$ cat config.mk
export PLATFORM = asap7
export DESIGN_NAME = wb_stage
export DESIGN_NICKNAME = d
export VERILOG_FILES = /design/src/rtl/wb_stage_pkg.sv /design/src/rtl/wb_stage_w_pipe_reg.sv /design/src/rtl/wb_stage.sv
export SDC_FILE = /design/constraint.sdc
export NUM_CORES = 1
export LEC_CHECK = 0
export BUFFER_PORTS_ARGS = -buffer_cell BUFx2_ASAP7_75t_R
export CAP_MARGIN = 20
export CELL_PAD_IN_SITES_DETAIL_PLACEMENT = 0
export CELL_PAD_IN_SITES_GLOBAL_PLACEMENT = 2
export CORE_MARGIN = 1
export CORE_UTILIZATION = 34
export CORNER = TC
export CTS_BUF_LIST = BUFx8_ASAP7_75t_R
export DETAILED_ROUTE_END_ITERATION = 12
export PLACE_DENSITY = 0.85
export RECOVER_POWER = 50
export SYNTH_ARGS = -nofsm -noshare
export SYNTH_HDL_FRONTEND = slang
export SYNTH_HIERARCHICAL = 1
export SYNTH_MINIMUM_KEEP_SIZE = 0
export SYNTH_SLANG_ARGS = --single-unit
export TNS_END_PERCENT = 30
$ cat constraint.sdc
# times in ps, capacitances in fF
create_clock -name clk -period 610 [get_ports clk]
set_input_delay 0 -clock clk [delete_from_list [all_inputs] [get_ports clk]]
set_output_delay 0 -clock clk [all_outputs]
set_load 2 [all_outputs]
$ cat src/rtl/wb_stage_pkg.sv
// Shared Y86-64 pipeline definitions: status codes, icodes, register IDs,
// the W pipeline-register payload and the writeback FSM state type.
package wb_stage_pkg;

  localparam int unsigned STAT_W  = 4;
  localparam int unsigned ICODE_W = 4;
  localparam int unsigned REG_W   = 4;
  localparam int unsigned WORD_W  = 64;

  // Status codes
  localparam logic [STAT_W-1:0] SBUB = 4'd0;
  localparam logic [STAT_W-1:0] SAOK = 4'd1;
  localparam logic [STAT_W-1:0] SHLT = 4'd2;
  localparam logic [STAT_W-1:0] SADR = 4'd3;
  localparam logic [STAT_W-1:0] SINS = 4'd4;

  // Instruction codes
  localparam logic [ICODE_W-1:0] IHALT   = 4'h0;
  localparam logic [ICODE_W-1:0] INOP    = 4'h1;
  localparam logic [ICODE_W-1:0] IRRMOVQ = 4'h2;
  localparam logic [ICODE_W-1:0] IIRMOVQ = 4'h3;
  localparam logic [ICODE_W-1:0] IRMMOVQ = 4'h4;
  localparam logic [ICODE_W-1:0] IMRMOVQ = 4'h5;
  localparam logic [ICODE_W-1:0] IOPQ    = 4'h6;
  localparam logic [ICODE_W-1:0] IJXX    = 4'h7;
  localparam logic [ICODE_W-1:0] ICALL   = 4'h8;
  localparam logic [ICODE_W-1:0] IRET    = 4'h9;
  localparam logic [ICODE_W-1:0] IPUSHQ  = 4'hA;
  localparam logic [ICODE_W-1:0] IPOPQ   = 4'hB;

  // Register IDs
  localparam logic [REG_W-1:0] RRAX  = 4'h0;
  localparam logic [REG_W-1:0] RRCX  = 4'h1;
  localparam logic [REG_W-1:0] RRDX  = 4'h2;
  localparam logic [REG_W-1:0] RRBX  = 4'h3;
  localparam logic [REG_W-1:0] RRSP  = 4'h4;
  localparam logic [REG_W-1:0] RNONE = 4'hF;

  // W pipeline register payload
  typedef struct packed {
    logic [STAT_W-1:0]  stat;
    logic [ICODE_W-1:0] icode;
    logic [WORD_W-1:0]  val_e;
    logic [WORD_W-1:0]  val_m;
    logic [REG_W-1:0]   dst_e;
    logic [REG_W-1:0]   dst_m;
  } w_reg_t;

  localparam int unsigned W_REG_W = $bits(w_reg_t);

  localparam w_reg_t W_BUBBLE = '{
    stat:  SBUB,
    icode: INOP,
    val_e: 64'd0,
    val_m: 64'd0,
    dst_e: RNONE,
    dst_m: RNONE
  };

  typedef enum logic {
    ST_RUN    = 1'b0,
    ST_HALTED = 1'b1
  } wb_state_t;

  // HLT, ADR, INS and every undefined code (5..15) stop the processor
  function automatic logic stat_stops(input logic [STAT_W-1:0] s);
    return s >= SHLT;
  endfunction

endpackage

$ cat src/rtl/wb_stage_w_pipe_reg.sv
// Generic pipeline register with async reset, stall (hold) and bubble load.
// Ports: clk, rst (async active-high), stall, bubble, d (next value), q.
// Stall has priority over bubble; the bubble value equals the reset value.
module w_pipe_reg #(
  parameter int unsigned    W       = 8,
  parameter logic [W-1:0]   RST_VAL = '0
) (
  input  logic         clk,
  input  logic         rst,
  input  logic         stall,
  input  logic         bubble,
  input  logic [W-1:0] d,
  output logic [W-1:0] q
);

  always_ff @(posedge clk or posedge rst) begin
    if (rst)         q <= RST_VAL;
    else if (stall)  q <= q;
    else if (bubble) q <= RST_VAL;
    else             q <= d;
  end

endmodule

$ cat src/rtl/wb_stage.sv
// Y86-64 writeback stage: W pipeline register, gated register-file write
// ports, architectural status, sticky halt FSM and retired-instruction count.
// Ports: clk, rst (async active-high); M_* / m_valM_i from memory stage;
// W_stall_i, W_bubble_i pipeline control; W_* register-file write side and
// registered stat/icode; Stat_o, halted_o, retired_o (saturating counter).
module wb_stage
  import wb_stage_pkg::*;
#(
  parameter int unsigned CNT_W = 32
) (
  input  logic               clk,
  input  logic               rst,
  input  logic [STAT_W-1:0]  M_stat_i,
  input  logic [ICODE_W-1:0] M_icode_i,
  input  logic [WORD_W-1:0]  M_valE_i,
  input  logic [WORD_W-1:0]  m_valM_i,
  input  logic [REG_W-1:0]   M_dstE_i,
  input  logic [REG_W-1:0]   M_dstM_i,
  input  logic               W_stall_i,
  input  logic               W_bubble_i,
  output logic [STAT_W-1:0]  W_stat_o,
  output logic [ICODE_W-1:0] W_icode_o,
  output logic [REG_W-1:0]   W_dstE_o,
  output logic [WORD_W-1:0]  W_valE_o,
  output logic [REG_W-1:0]   W_dstM_o,
  output logic [WORD_W-1:0]  W_valM_o,
  output logic [STAT_W-1:0]  Stat_o,
  output logic               halted_o,
  output logic [CNT_W-1:0]   retired_o
);

  w_reg_t      w_d;
  w_reg_t      w_q;
  wb_state_t   state;
  wb_state_t   state_nxt;
  logic        w_hold;
  logic        w_ok;
  logic [CNT_W-1:0] retired;

  assign w_d = '{
    stat:  M_stat_i,
    icode: M_icode_i,
    val_e: M_valE_i,
    val_m: m_valM_i,
    dst_e: M_dstE_i,
    dst_m: M_dstM_i
  };

  // A stopping instruction is held from the moment it reaches W, so the
  // fault code stays visible on Stat_o once the FSM reports halted.
  assign w_hold = W_stall_i || (state == ST_HALTED) || stat_stops(w_q.stat);

  w_pipe_reg #(
    .W       (W_REG_W),
    .RST_VAL (W_BUBBLE)
  ) u_w_reg (
    .clk    (clk),
    .rst    (rst),
    .stall  (w_hold),
    .bubble (W_bubble_i),
    .d      (w_d),
    .q      (w_q)
  );

  assign w_ok = (w_q.stat == SAOK);

  // Register-file write side; non-AOK instructions never write
  assign W_stat_o  = w_q.stat;
  assign W_icode_o = w_q.icode;
  assign W_dstE_o  = w_ok ? w_q.dst_e : RNONE;
  assign W_dstM_o  = w_ok ? w_q.dst_m : RNONE;
  assign W_valE_o  = w_q.val_e;
  assign W_valM_o  = w_q.val_m;

  // Bubbles report as AOK architecturally
  assign Stat_o   = (w_q.stat == SBUB) ? SAOK : w_q.stat;
  assign halted_o = (state == ST_HALTED);

  // Halt FSM state register
  always_ff @(posedge clk or posedge rst) begin
    if (rst) state <= ST_RUN;
    else     state <= state_nxt;
  end

  // Halt FSM next state; HALTED is sticky until reset
  always_comb begin
    state_nxt = state;
    case (state)
      ST_RUN:    if (stat_stops(w_q.stat)) state_nxt = ST_HALTED;
      ST_HALTED: state_nxt = ST_HALTED;
      default:   state_nxt = ST_RUN;
    endcase
  end

  // Retired count: an AOK instruction leaving W, saturating at all-ones
  always_ff @(posedge clk or posedge rst) begin
    if (rst) begin
      retired <= '0;
    end else if ((state == ST_RUN) && w_ok && !W_stall_i && (retired != '1)) begin
      retired <= retired + CNT_W'(1);
    end
  end

  assign retired_o = retired;

endmodule

==> flow_summary.yaml, run 1 <==
floorplanning:
  ioPinCount: 329
  core-area_um2: 321
  dieHeight_um: 20.1
  die-area_um2: 403
  fp.dieW_um: 20.1
  fp-row-count: 66
  start_util_pct: 34.6
worst_setup_path:
  path_cells: "BUFx2, BUFx2, BUFx2, INVx1, BUFx6f"
  start_kind: "primary input"
  critical-path-slowest-cell: "INVx1"
  critPathCaptureType: "asynchronous set/reset pin"
  r2r_slack_ps: 161
  critical_path_peak_fanout: 80
  slowest_delay_ps: 282
  path_class: "in2async"
  required_ps: 664
  arrival_ps: 516
  path_common_cell: "BUFx2"
clock_network:
  cts_setup_buffers: 0
  cts_made_buffers: 17
  clk_latency_ps: 66
  cts_tree: "built"
  cts_buffer_depth: 2
  numClockSinks: 177
  h-tree-depth: 4
  cts.root.buffer_cell: "BUFx8"
  clkTransAtPathRegs_ps: 19
placement:
  gp_congestion: 0.574
  portBuffers: 328
  place_hpwl_um: 2150
  dp.cells: 1260
synth:
  synth_area_um2: 111
  synthTopCellsByArea: "DFFASRHQNx1 60%, AO22x1 8.7%, AO22x2 7.9%"
  synth-compound-area-share_pct: 18.1
  yosysSeqAreaShare_pct: 60.4
  synthArstFlopShare_pct: 100
  yosys_most_used_dff: "DFFASRHQNx1"
  synth_top_area_share_pct: 60.4
  synthCells: 657
  synth_comb_area_leader: "compound AO/OA/AOI/OAI gates"
  synth_simple_gate_area_share_pct: 6.94
  yosys.area_share.adder_pct: 0
  avgSynthCellArea_um2: 0.169
  synth_xor_xnor_area_share_pct: 4.00
  ys_seq_elements: 177
  synth_cell_types: 26
  yosysTopAreaCell: "DFFASRHQNx1"
  yosys_warnings: 33
finish:
  final_layout_size_suffix_gt1_share_pct: 58.1
  finalNonFillerCells: 1763
  layout_common_cells: "800 x BUFx2, 183 x INVx1, 177 x DFFASRHQNx1, 177 x TIEHIx1, 74 x AO22x1"
  regArea_um2: 67.1
  final_common_cell: "BUFx2"
  fill_cells: 1648
  area_growth_syn_to_layout_pct: 65.2
  final_net_count: 1766
  antenna_cells: 0
  multi_input_area_um2: 32.3
detailed_routing:
  drcViolationCount: 0
  first_pass_iters: 3
  vias: 10158
  drt_iter0_markers: 239
  wire_per_inst_um: 1.84
  drt_wl_total_um: 3240
  drt-vias-per-instance: 5.76
  antenna_left: 0
run:
  drv_cap: 1
grt:
  grt_max_degree: 140
  grt_use_total_pct: 9.17
  overflow: 0
  grt_pass1_wl_um: 4630
  grt_pass1_vias: 8794
status:
  status: "finished with violations"
  violations: "hold timing, capacitance limit, slew limit"
timing:
  relSlewSlack_pct: -139
  slew_viol_final: 131
  min_period_over_period_pct: 75.8
  min_period_ps: 462
  grt_setup_unrepaired: "false"
  fmax_mhz: 2160
  finalHoldViolations: 1
  totalNegativeSetupSlack_ps: 0
  skew_ps: 4.87
  hold_slack_ps: -0.241
  max_slew.worst_pin.slew_ps: 764
  setup_viol: 0
worst_hold_path:
  hold_path.class: "in2reg"
power:
  leakage_nw: 136
  clock_power_share_pct: 26.7
  p_int_mw: 0.631
  combPwrFrac_pct: 36.0
  p_sw_share_pct: 33.4
  p_switching_mw: 0.316
  power.density_mw_per_mm2: 5160
  vdd_drop_max_v: 0.00177
  seq_power_share_pct: 37.3
registers in the layout (all words and copies together) (netlist names):
| signal | flops |
|---|---|
| u_w_reg/q | 144 |
| halted_o | 1 |
| retired_o | 32 |
synthesized netlist by cell type (2+ instances only):
library cell  count
INVx1           183
DFFASRHQNx1     177
AO22x1           74
AO22x2           60
OR3x1            24
BUFx2            19
OR4x1            19
XNOR2x2          19
OR2x2            15
OA21x2           11
OR5x1             9
BUFx3             8
XNOR2x1           8
BUFx4f            6
BUFx6f            5
OAI21x1           4
NOR2x2            3
AND2x2            2
NAND2x1           2
NOR2x1            2
TIEHIx1           2
power groups by stage:
stage               combinational, mW  clock, mW  sequential, mW
floorplan                       0.146          0           0.359
global placement                0.246          0           0.359
detailed placement              0.246          0           0.360
CTS                             0.301      0.256           0.353
global route                    0.357      0.265           0.356
finish                          0.341      0.253           0.354
final cells by class:
cell class | instances | area share (%)
sequential | 177 | 36.6
timing repair buffer | 805 | 32.1
multi-input combinational | 256 | 17.6
inverter | 184 | 4.39
tie | 177 | 4.22
tap | 132 | 2.10
clock buffer | 17 | 1.62
clock inverter | 15 | 1.41
metal layers:
layer / global-route usage (%) / wire length (um) / vias to the layer above / share of wire (%)
M7: 0 / 0 / - / 0
M6: 0 / 0 / 2 / 0
M5: 5.12 / 180 / 2 / 5.5
M4: 5.67 / 450 / 201 / 14
M3: 16.1 / 1530 / 749 / 47
M2: 19.0 / 1080 / 5333 / 33
M1: - / - / 3871 / -
what timing repair did:
action,CTS,global route
endpoints found under the hold margin,252,178
hold buffers,261,210
resized for setup,0,0
worst max-delay path: cells and delay by family:
kind                   cells  cell delay [ps]
buffers and inverters      5              450
per-stage QoR:
| step | utilization, % | power [mW] | area [um2] | worst slack [ps] | hold WS (ps) |
|---|---|---|---|---|---|
| after floorplan | - | 0.505 | 119 | 48.4 | 6.90 |
| after global placement | 44.7 | 0.606 | 144 | 164 | 23.7 |
| after detailed placement | 44.7 | 0.606 | 144 | 159 | 24.0 |
| after CTS | 52.3 | 0.911 | 168 | 160 | -49.6 |
| after global routing | 57.1 | 0.978 | 183 | 111 | -0.953 |
| final | 57.1 | 0.948 | 183 | 148 | -0.241 |
cell families after synthesis:
logic type             count (synthesis)
buffers and inverters                222
flip-flops                           177
other                                  2
XOR/XNOR                              27
AO/OA/AOI/OAI                        150
AND/OR/NAND/NOR                       79
path summary, 6_finish.rpt:
check                                        endpoint  depth (start not counted)                      start
max                        u_w_reg/q[136]$_DFFE_PP1N_                          5                        rst
min                          u_w_reg/q[4]$_DFFE_PP1N_                          3                 W_bubble_i
max reg2reg                  retired_o[2]$_DFFE_PP0P_                          6   retired_o[1]$_DFFE_PP0P_
min reg2reg                 retired_o[31]$_DFFE_PP0P_                          1  retired_o[31]$_DFFE_PP0P_
max in group clk             retired_o[2]$_DFFE_PP0P_                          6   retired_o[1]$_DFFE_PP0P_
min in group asynchronous   retired_o[11]$_DFFE_PP0P_                          5                        rst
Note: power is estimated with default switching activity, not from simulation.
==> run 2: changes to the inputs <==
--- a/config.mk
+++ b/config.mk
@@ -10,11 +10,11 @@
 export CELL_PAD_IN_SITES_DETAIL_PLACEMENT = 0
 export CELL_PAD_IN_SITES_GLOBAL_PLACEMENT = 2
 export CORE_MARGIN = 1
-export CORE_UTILIZATION = 34
+export CORE_UTILIZATION = 30
 export CORNER = TC
 export CTS_BUF_LIST = BUFx8_ASAP7_75t_R
 export DETAILED_ROUTE_END_ITERATION = 12
-export PLACE_DENSITY = 0.85
+export PLACE_DENSITY = 0.79
 export RECOVER_POWER = 50
 export SYNTH_ARGS = -nofsm -noshare
 export SYNTH_HDL_FRONTEND = slang
==> constraint.sdc (replaced) <==
# times in ps, capacitances in fF
create_clock -name clk -period 380 [get_ports clk]
set_input_delay 0 -clock clk [delete_from_list [all_inputs] [get_ports clk]]
set_output_delay 0 -clock clk [all_outputs]
set_load 2 [all_outputs]
==> run 2 against run 1 <==
Net effect: the flow now finishes without violations; global-route usage fell by 0.88 points; clock power up 55%; die area up 12%; routed wire length grew 3.4%; register-to-register slack worse by 160 ps; count of clock-buffer cells in the layout grew 2; first-iteration DRC count is 34% lower; core utilization down 5.9 points; worst hold slack improved by 3.2 ps; cell count grew 2.4%; largest cell class unchanged; largest power group unchanged.
==> flow_summary.yaml, run 2 (same netlist as run 1, synthesis figures left out) <==
finish:
  antenna_cells: 0
  final_common_cell: "BUFx2"
  fill_cells: 1839
  final_cell_area_um2: 185
  top_register: "u_w_reg/q"
  final_layout_size_suffix_gt1_share_pct: 59.0
  area_growth_syn_to_layout_pct: 66.9
  largest_reg_flops: 144
  final_net_count: 1801
  layout_common_cells: "831 x BUFx2, 183 x INVx1, 177 x DFFASRHQNx1, 177 x TIEHIx1, 74 x AO22x1"
power:
  clock_power_share_pct: 26.0
  combPwrFrac_pct: 36.4
  p_switching_mw: 0.487
  power.density_mw_per_mm2: 8150
  vdd_drop_max_v: 0.00308
  seq_power_share_pct: 37.6
  leakage_nw: 140
  p_int_mw: 1.02
  p_sw_share_pct: 32.2
  fin_total_pwr_mw: 1.51
detailed_routing:
  antenna_left: 0
  vias: 10362
  drcViolationCount: 0
  first_pass_iters: 4
  drt_wl_total_um: 3360
  wire_per_inst_um: 1.86
  drt-vias-per-instance: 5.74
  drt_iter0_markers: 158
timing:
  grt_setup_unrepaired: "false"
  min_period_over_period_pct: 99.7
  totalNegativeSetupSlack_ps: 0
  relSlewSlack_pct: 19.4
  slew_viol_final: 0
  skew_ps: 4.73
  setup_viol: 0
  finalHoldViolations: 0
  min_period_ps: 379
  fmax_mhz: 2640
  max_slew.worst_pin.slew_ps: 258
clock_network:
  cts.root.buffer_cell: "BUFx8"
  cts-resized-gates: 0
  cts_tree: "built"
  cts_made_buffers: 17
  cts_buffer_depth: 2
  clkTransAtPathRegs_ps: 21
  h-tree-depth: 4
  clk_latency_ps: 66
  numClockSinks: 177
run:
  drv_cap: 0
grt:
  grt_pass1_vias: 8847
  grt_max_degree: 97
  overflow: 0
  grt_use_total_pct: 8.28
  grt_pass1_wl_um: 4710
floorplanning:
  fp.dieW_um: 21.2
  fp-row-count: 70
  die-area_um2: 451
  dieHeight_um: 21.2
  ioPinCount: 329
  start_util_pct: 30.7
  core-area_um2: 362
worst_setup_path:
  required_ps: 440
  path_class: "reg2reg"
  arrival_ps: 439
  critPathCaptureType: "register"
  critical_path_peak_fanout: 96
  start_kind: "register"
status:
  status: "finished, final reports clean"
placement:
  postPlaceCellArea_um2: 145
  gp_congestion: 0.560
  portBuffers: 328
  place_hpwl_um: 2200
worst_hold_path:
  hold_path.class: "in2reg"
## run 2: per-layer routing
layer / share of wire [%] / routed length (um) / track usage (%) / vias to the layer above
M7: 0 / 0 / 0 / -
M6: 0 / 0 / 0 / 0
M5: 5.5 / 183 / 3.48 / 0
M4: 14 / 475 / 6.24 / 198
M3: 47 / 1570 / 14.8 / 680
M2: 34 / 1130 / 16.9 / 5545
M1: - / - / - / 3939
## run 2: critical path, stage by stage, from the launching register on
cell and delay, ps:
DFFASRHQNx1 57, INVx1 24, NOR3x1 32, NAND2x1 21, OR2x2 35, NOR2x2 18, BUFx6f 30, AO22x1 63
BUFx2 22
## run 2: cell type report
class | count | area (um2) | share of cell area (%)
sequential | 177 | 67.1 | 36.2
timing repair buffer | 840 | 61.5 | 33.2
multi-input combinational | 256 | 32.3 | 17.4
inverter | 184 | 8.06 | 4.35
tie | 177 | 7.74 | 4.18
tap | 140 | 4.08 | 2.20
clock buffer | 19 | 3.32 | 1.79
clock inverter | 12 | 1.22 | 0.661
## run 2: worst paths after layout
check,from,endpoint,slack (ps),cells past startpoint
max,u_w_reg/q[141]$_DFFE_PP0N_,u_w_reg/q[93]$_DFFE_PP0N_,1,8
min,M_valE_i[16],u_w_reg/q[88]$_DFFE_PP0N_,3,5
max reg2reg,u_w_reg/q[141]$_DFFE_PP0N_,u_w_reg/q[93]$_DFFE_PP0N_,1,8
min reg2reg,halted_o$_DFF_PP0_,halted_o$_DFF_PP0_,61,1
max in group asynchronous,rst,u_w_reg/q[28]$_DFFE_PP0N_,127,7
min in group asynchronous,rst,retired_o[9]$_DFFE_PP0P_,5,5
## run 2: timing repair
item | in CTS | in global routing
hold buffers | 264 | 234
hold endpoints to repair | 219 | 138
setup buffers | 0 | 0
## run 2: per-stage QoR
step	utilization, %	setup WS (ps)	hold WS, ps	cells
after detailed placement	39.9	64.4	23.9	1275
after global routing	51.2	8.16	-0.462	1805
after global placement	39.9	65.1	23.8	1275
final	51.2	1.23	3.01	1805
after CTS	46.5	55.6	-50.8	1570
after floorplan	-	44.1	6.90	832
## run 2: power by group through the flow
stage,Sequential (mW),Clock (mW),Combinational (mW)
after detailed placement,0.577,0,0.396
after CTS,0.567,0.401,0.486
after global placement,0.577,0,0.396
after floorplan,0.575,0,0.235
final,0.568,0.393,0.550
after global routing,0.572,0.416,0.578
==> run 3: changes to the inputs <==
--- a/config.mk
+++ b/config.mk
@@ -14,11 +14,9 @@
 export CORNER = TC
 export CTS_BUF_LIST = BUFx8_ASAP7_75t_R
 export DETAILED_ROUTE_END_ITERATION = 12
-export PLACE_DENSITY = 0.79
+export PLACE_DENSITY = 0.81
 export RECOVER_POWER = 50
 export SYNTH_ARGS = -nofsm -noshare
 export SYNTH_HDL_FRONTEND = slang
-export SYNTH_HIERARCHICAL = 1
-export SYNTH_MINIMUM_KEEP_SIZE = 0
 export SYNTH_SLANG_ARGS = --single-unit
 export TNS_END_PERCENT = 30
==> run 3 against run 2 <==
Net effect: the flow now finishes with violations (slew limit); global-route usage decreased by 0.31 points; worst hold slack better by 2.0 ps; setup slack gained 40 ps; combinational power shrank 41%; critical path type unchanged; critical endpoint is now retired_o[5]$_DFFE_PP0P_; largest cell class unchanged.
==> flow_summary.yaml, run 3 <==
synth:
  yosysSeqAreaShare_pct: 52.9
  synth_cell_types: 24
  yosys_warnings: 1
  synthCells: 945
  synthTopCellsByArea: "DFFASRHQNx1 53%, BUFx2 11%, AO21x1 9.3%"
  yosysTopAreaCell: "DFFASRHQNx1"
  yosys_most_used_dff: "DFFASRHQNx1"
  ys_seq_elements: 177
  synth_top_area_share_pct: 52.9
  synth_common_cells: "188 x BUFx2, 181 x INVx1, 177 x DFFASRHQNx1"
  synth_area_um2: 127
  synthArstFlopShare_pct: 100
  avgSynthCellArea_um2: 0.134
  yosysMostFrequentCell: "BUFx2"
timing:
  max_slew.worst_pin.slew_ps: 493
  hold_slack_ps: 5.01
  totalNegativeSetupSlack_ps: 0
  skew_ps: 5.14
  slew_viol_final: 85
  relSlewSlack_pct: -54.2
  fmax_mhz: 2950
  min_period_ps: 339
  grt_setup_unrepaired: "false"
  fin_ws_ps: 41.3
  setup_viol: 0
  finalHoldViolations: 0
  min_period_over_period_pct: 89.1
clock_network:
  cts_hold_buf: 291
  cts-resized-gates: 0
  cts_setup_buffers: 0
  clk_latency_ps: 67
  cts.root.buffer_cell: "BUFx8"
  h-tree-depth: 4
  cts_tree: "built"
  cts_made_buffers: 17
  numClockSinks: 177
  cts_buffer_depth: 2
  clkTransAtPathRegs_ps: 19
status:
  violations: "slew limit"
  status: "finished with violations"
detailed_routing:
  drt_wl_total_um: 3450
  wire_per_inst_um: 1.83
  m2_length_um: 1210
  drt_iter0_markers: 158
  first_pass_iters: 4
  drcViolationCount: 0
  drt-vias-per-instance: 5.85
  antenna_left: 0
  dr_wl_m4_um: 425
  m3WireLength_um: 1640
  vias: 11039
power:
  leakage_nw: 152
  vdd_drop_max_v: 0.00288
  power.density_mw_per_mm2: 6600
grt:
  grt_pass1_vias: 9701
  grt_max_degree: 118
  grt_pass1_wl_um: 5100
  grt_use_total_pct: 7.97
  overflow: 0
placement:
  place_hpwl_um: 2280
  portBuffers: 328
  gp_congestion: 0.559
  pre_cts_ws_ps: 46.2
finish:
  final_net_count: 1871
  final_common_cell: "BUFx2"
  top_register: "u_w_reg.q"
  largest_reg_flops: 144
  layout_common_cells: "767 x BUFx2, 182 x INVx1, 177 x DFFASRHQNx1, 177 x TIEHIx1, 135 x AO21x1"
  antenna_cells: 0
  final_layout_size_suffix_gt1_share_pct: 49.2
  utilization_pct: 44.8
  area_growth_syn_to_layout_pct: 47.0
worst_hold_path:
  hold_start: "M_stat_i[1]"
  hold_path.class: "in2reg"
  min_to: "u_w_reg.q[141]$_DFFE_PP0N_"
  hold_depth: 5
floorplanning:
  fp-row-count: 75
  fp.dieW_um: 22.6
  die-area_um2: 509
  core-area_um2: 416
  dieHeight_um: 22.6
  start_util_pct: 30.5
  ioPinCount: 329
worst_setup_path:
  required_ps: 428
  worst_r2r_endpoint: "retired_o[5]$_DFFE_PP0P_"
  critPathCaptureType: "register"
  path_class: "reg2reg"
  critical_path_peak_fanout: 24
  rr_startpoint: "retired_o[16]$_DFFE_PP0P_"
  reg2reg_depth: 5
  r2r_slack_ps: 41
  arrival_ps: 386
  start_kind: "register"
run:
  drv_cap: 0
==> run 3: area by class of cell <==
cell class | instances | area (um2)
fill | 2183 | 229
sequential | 177 | 67.1
timing repair buffer | 773 | 56.8
multi-input combinational | 396 | 37.8
inverter | 181 | 7.95
tie | 177 | 7.74
tap | 150 | 4.37
clock buffer | 22 | 3.85
clock inverter | 10 | 0.714
==> run 3: worst max-delay path by stage <==
stage | start | to | cells past startpoint
after floorplan | rst | u_w_reg.q[0]$_DFFE_PP1N_ | 1
after global placement | retired_o[16]$_DFFE_PP0P_ | retired_o[30]$_DFFE_PP0P_ | 5
after detailed placement | retired_o[1]$_DFFE_PP0P_ | retired_o[27]$_DFFE_PP0P_ | 5
after CTS | retired_o[16]$_DFFE_PP0P_ | retired_o[30]$_DFFE_PP0P_ | 5
after global routing | retired_o[16]$_DFFE_PP0P_ | retired_o[5]$_DFFE_PP0P_ | 5
final | retired_o[16]$_DFFE_PP0P_ | retired_o[5]$_DFFE_PP0P_ | 5
==> run 3: worst max-delay path, stage by stage (launching register included) <==
cell	delay [ps]
DFFASRHQNx1	80
OR5x1	72
NOR3x1	34
AO31x2	63
OR3x1	36
XNOR2x2	25
==> run 3: cell families (layout without fill, tap and decap cells) <==
kind of cell | after synthesis | count (layout) | share of synthesized area, %
flip-flops | 177 | 177 | 52.9
XOR/XNOR | 28 | 28 | 3.55
other | 1 | 177 | 0.0345
AND/OR/NAND/NOR | 217 | 217 | 15.5
AO/OA/AOI/OAI | 151 | 151 | 10.8
buffers and inverters | 371 | 986 | 17.2
==> run 3: through the flow <==
step,instances,instance area [um2],power (mW)
final,1886,186,1.23
after global routing,1886,186,1.28
after CTS,1740,176,1.22
after detailed placement,1417,150,0.782
after global placement,1417,150,0.782
after floorplan,1121,134,0.725
==> run 3: routing by layer <==
layer / vias to the layer above / part of all wire [%] / GRT usage, %
M1: 4227 / - / -
M2: 5891 / 35 / 16.5
M3: 721 / 47 / 15.1
M4: 198 / 12 / 4.38
M5: 2 / 5.4 / 3.46
M6: 0 / 0 / 0
M7: - / 0 / 0
==> run 3: power breakdown <==
| group | internal, mW | switching, mW | total (mW) | leakage (nW) |
|---|---|---|---|---|
| registers | 0.475 | 0.0216 | 0.496 | 28.1 |
| clock network | 0.205 | 0.201 | 0.406 | 5.99 |
| logic | 0.161 | 0.166 | 0.327 | 118 |
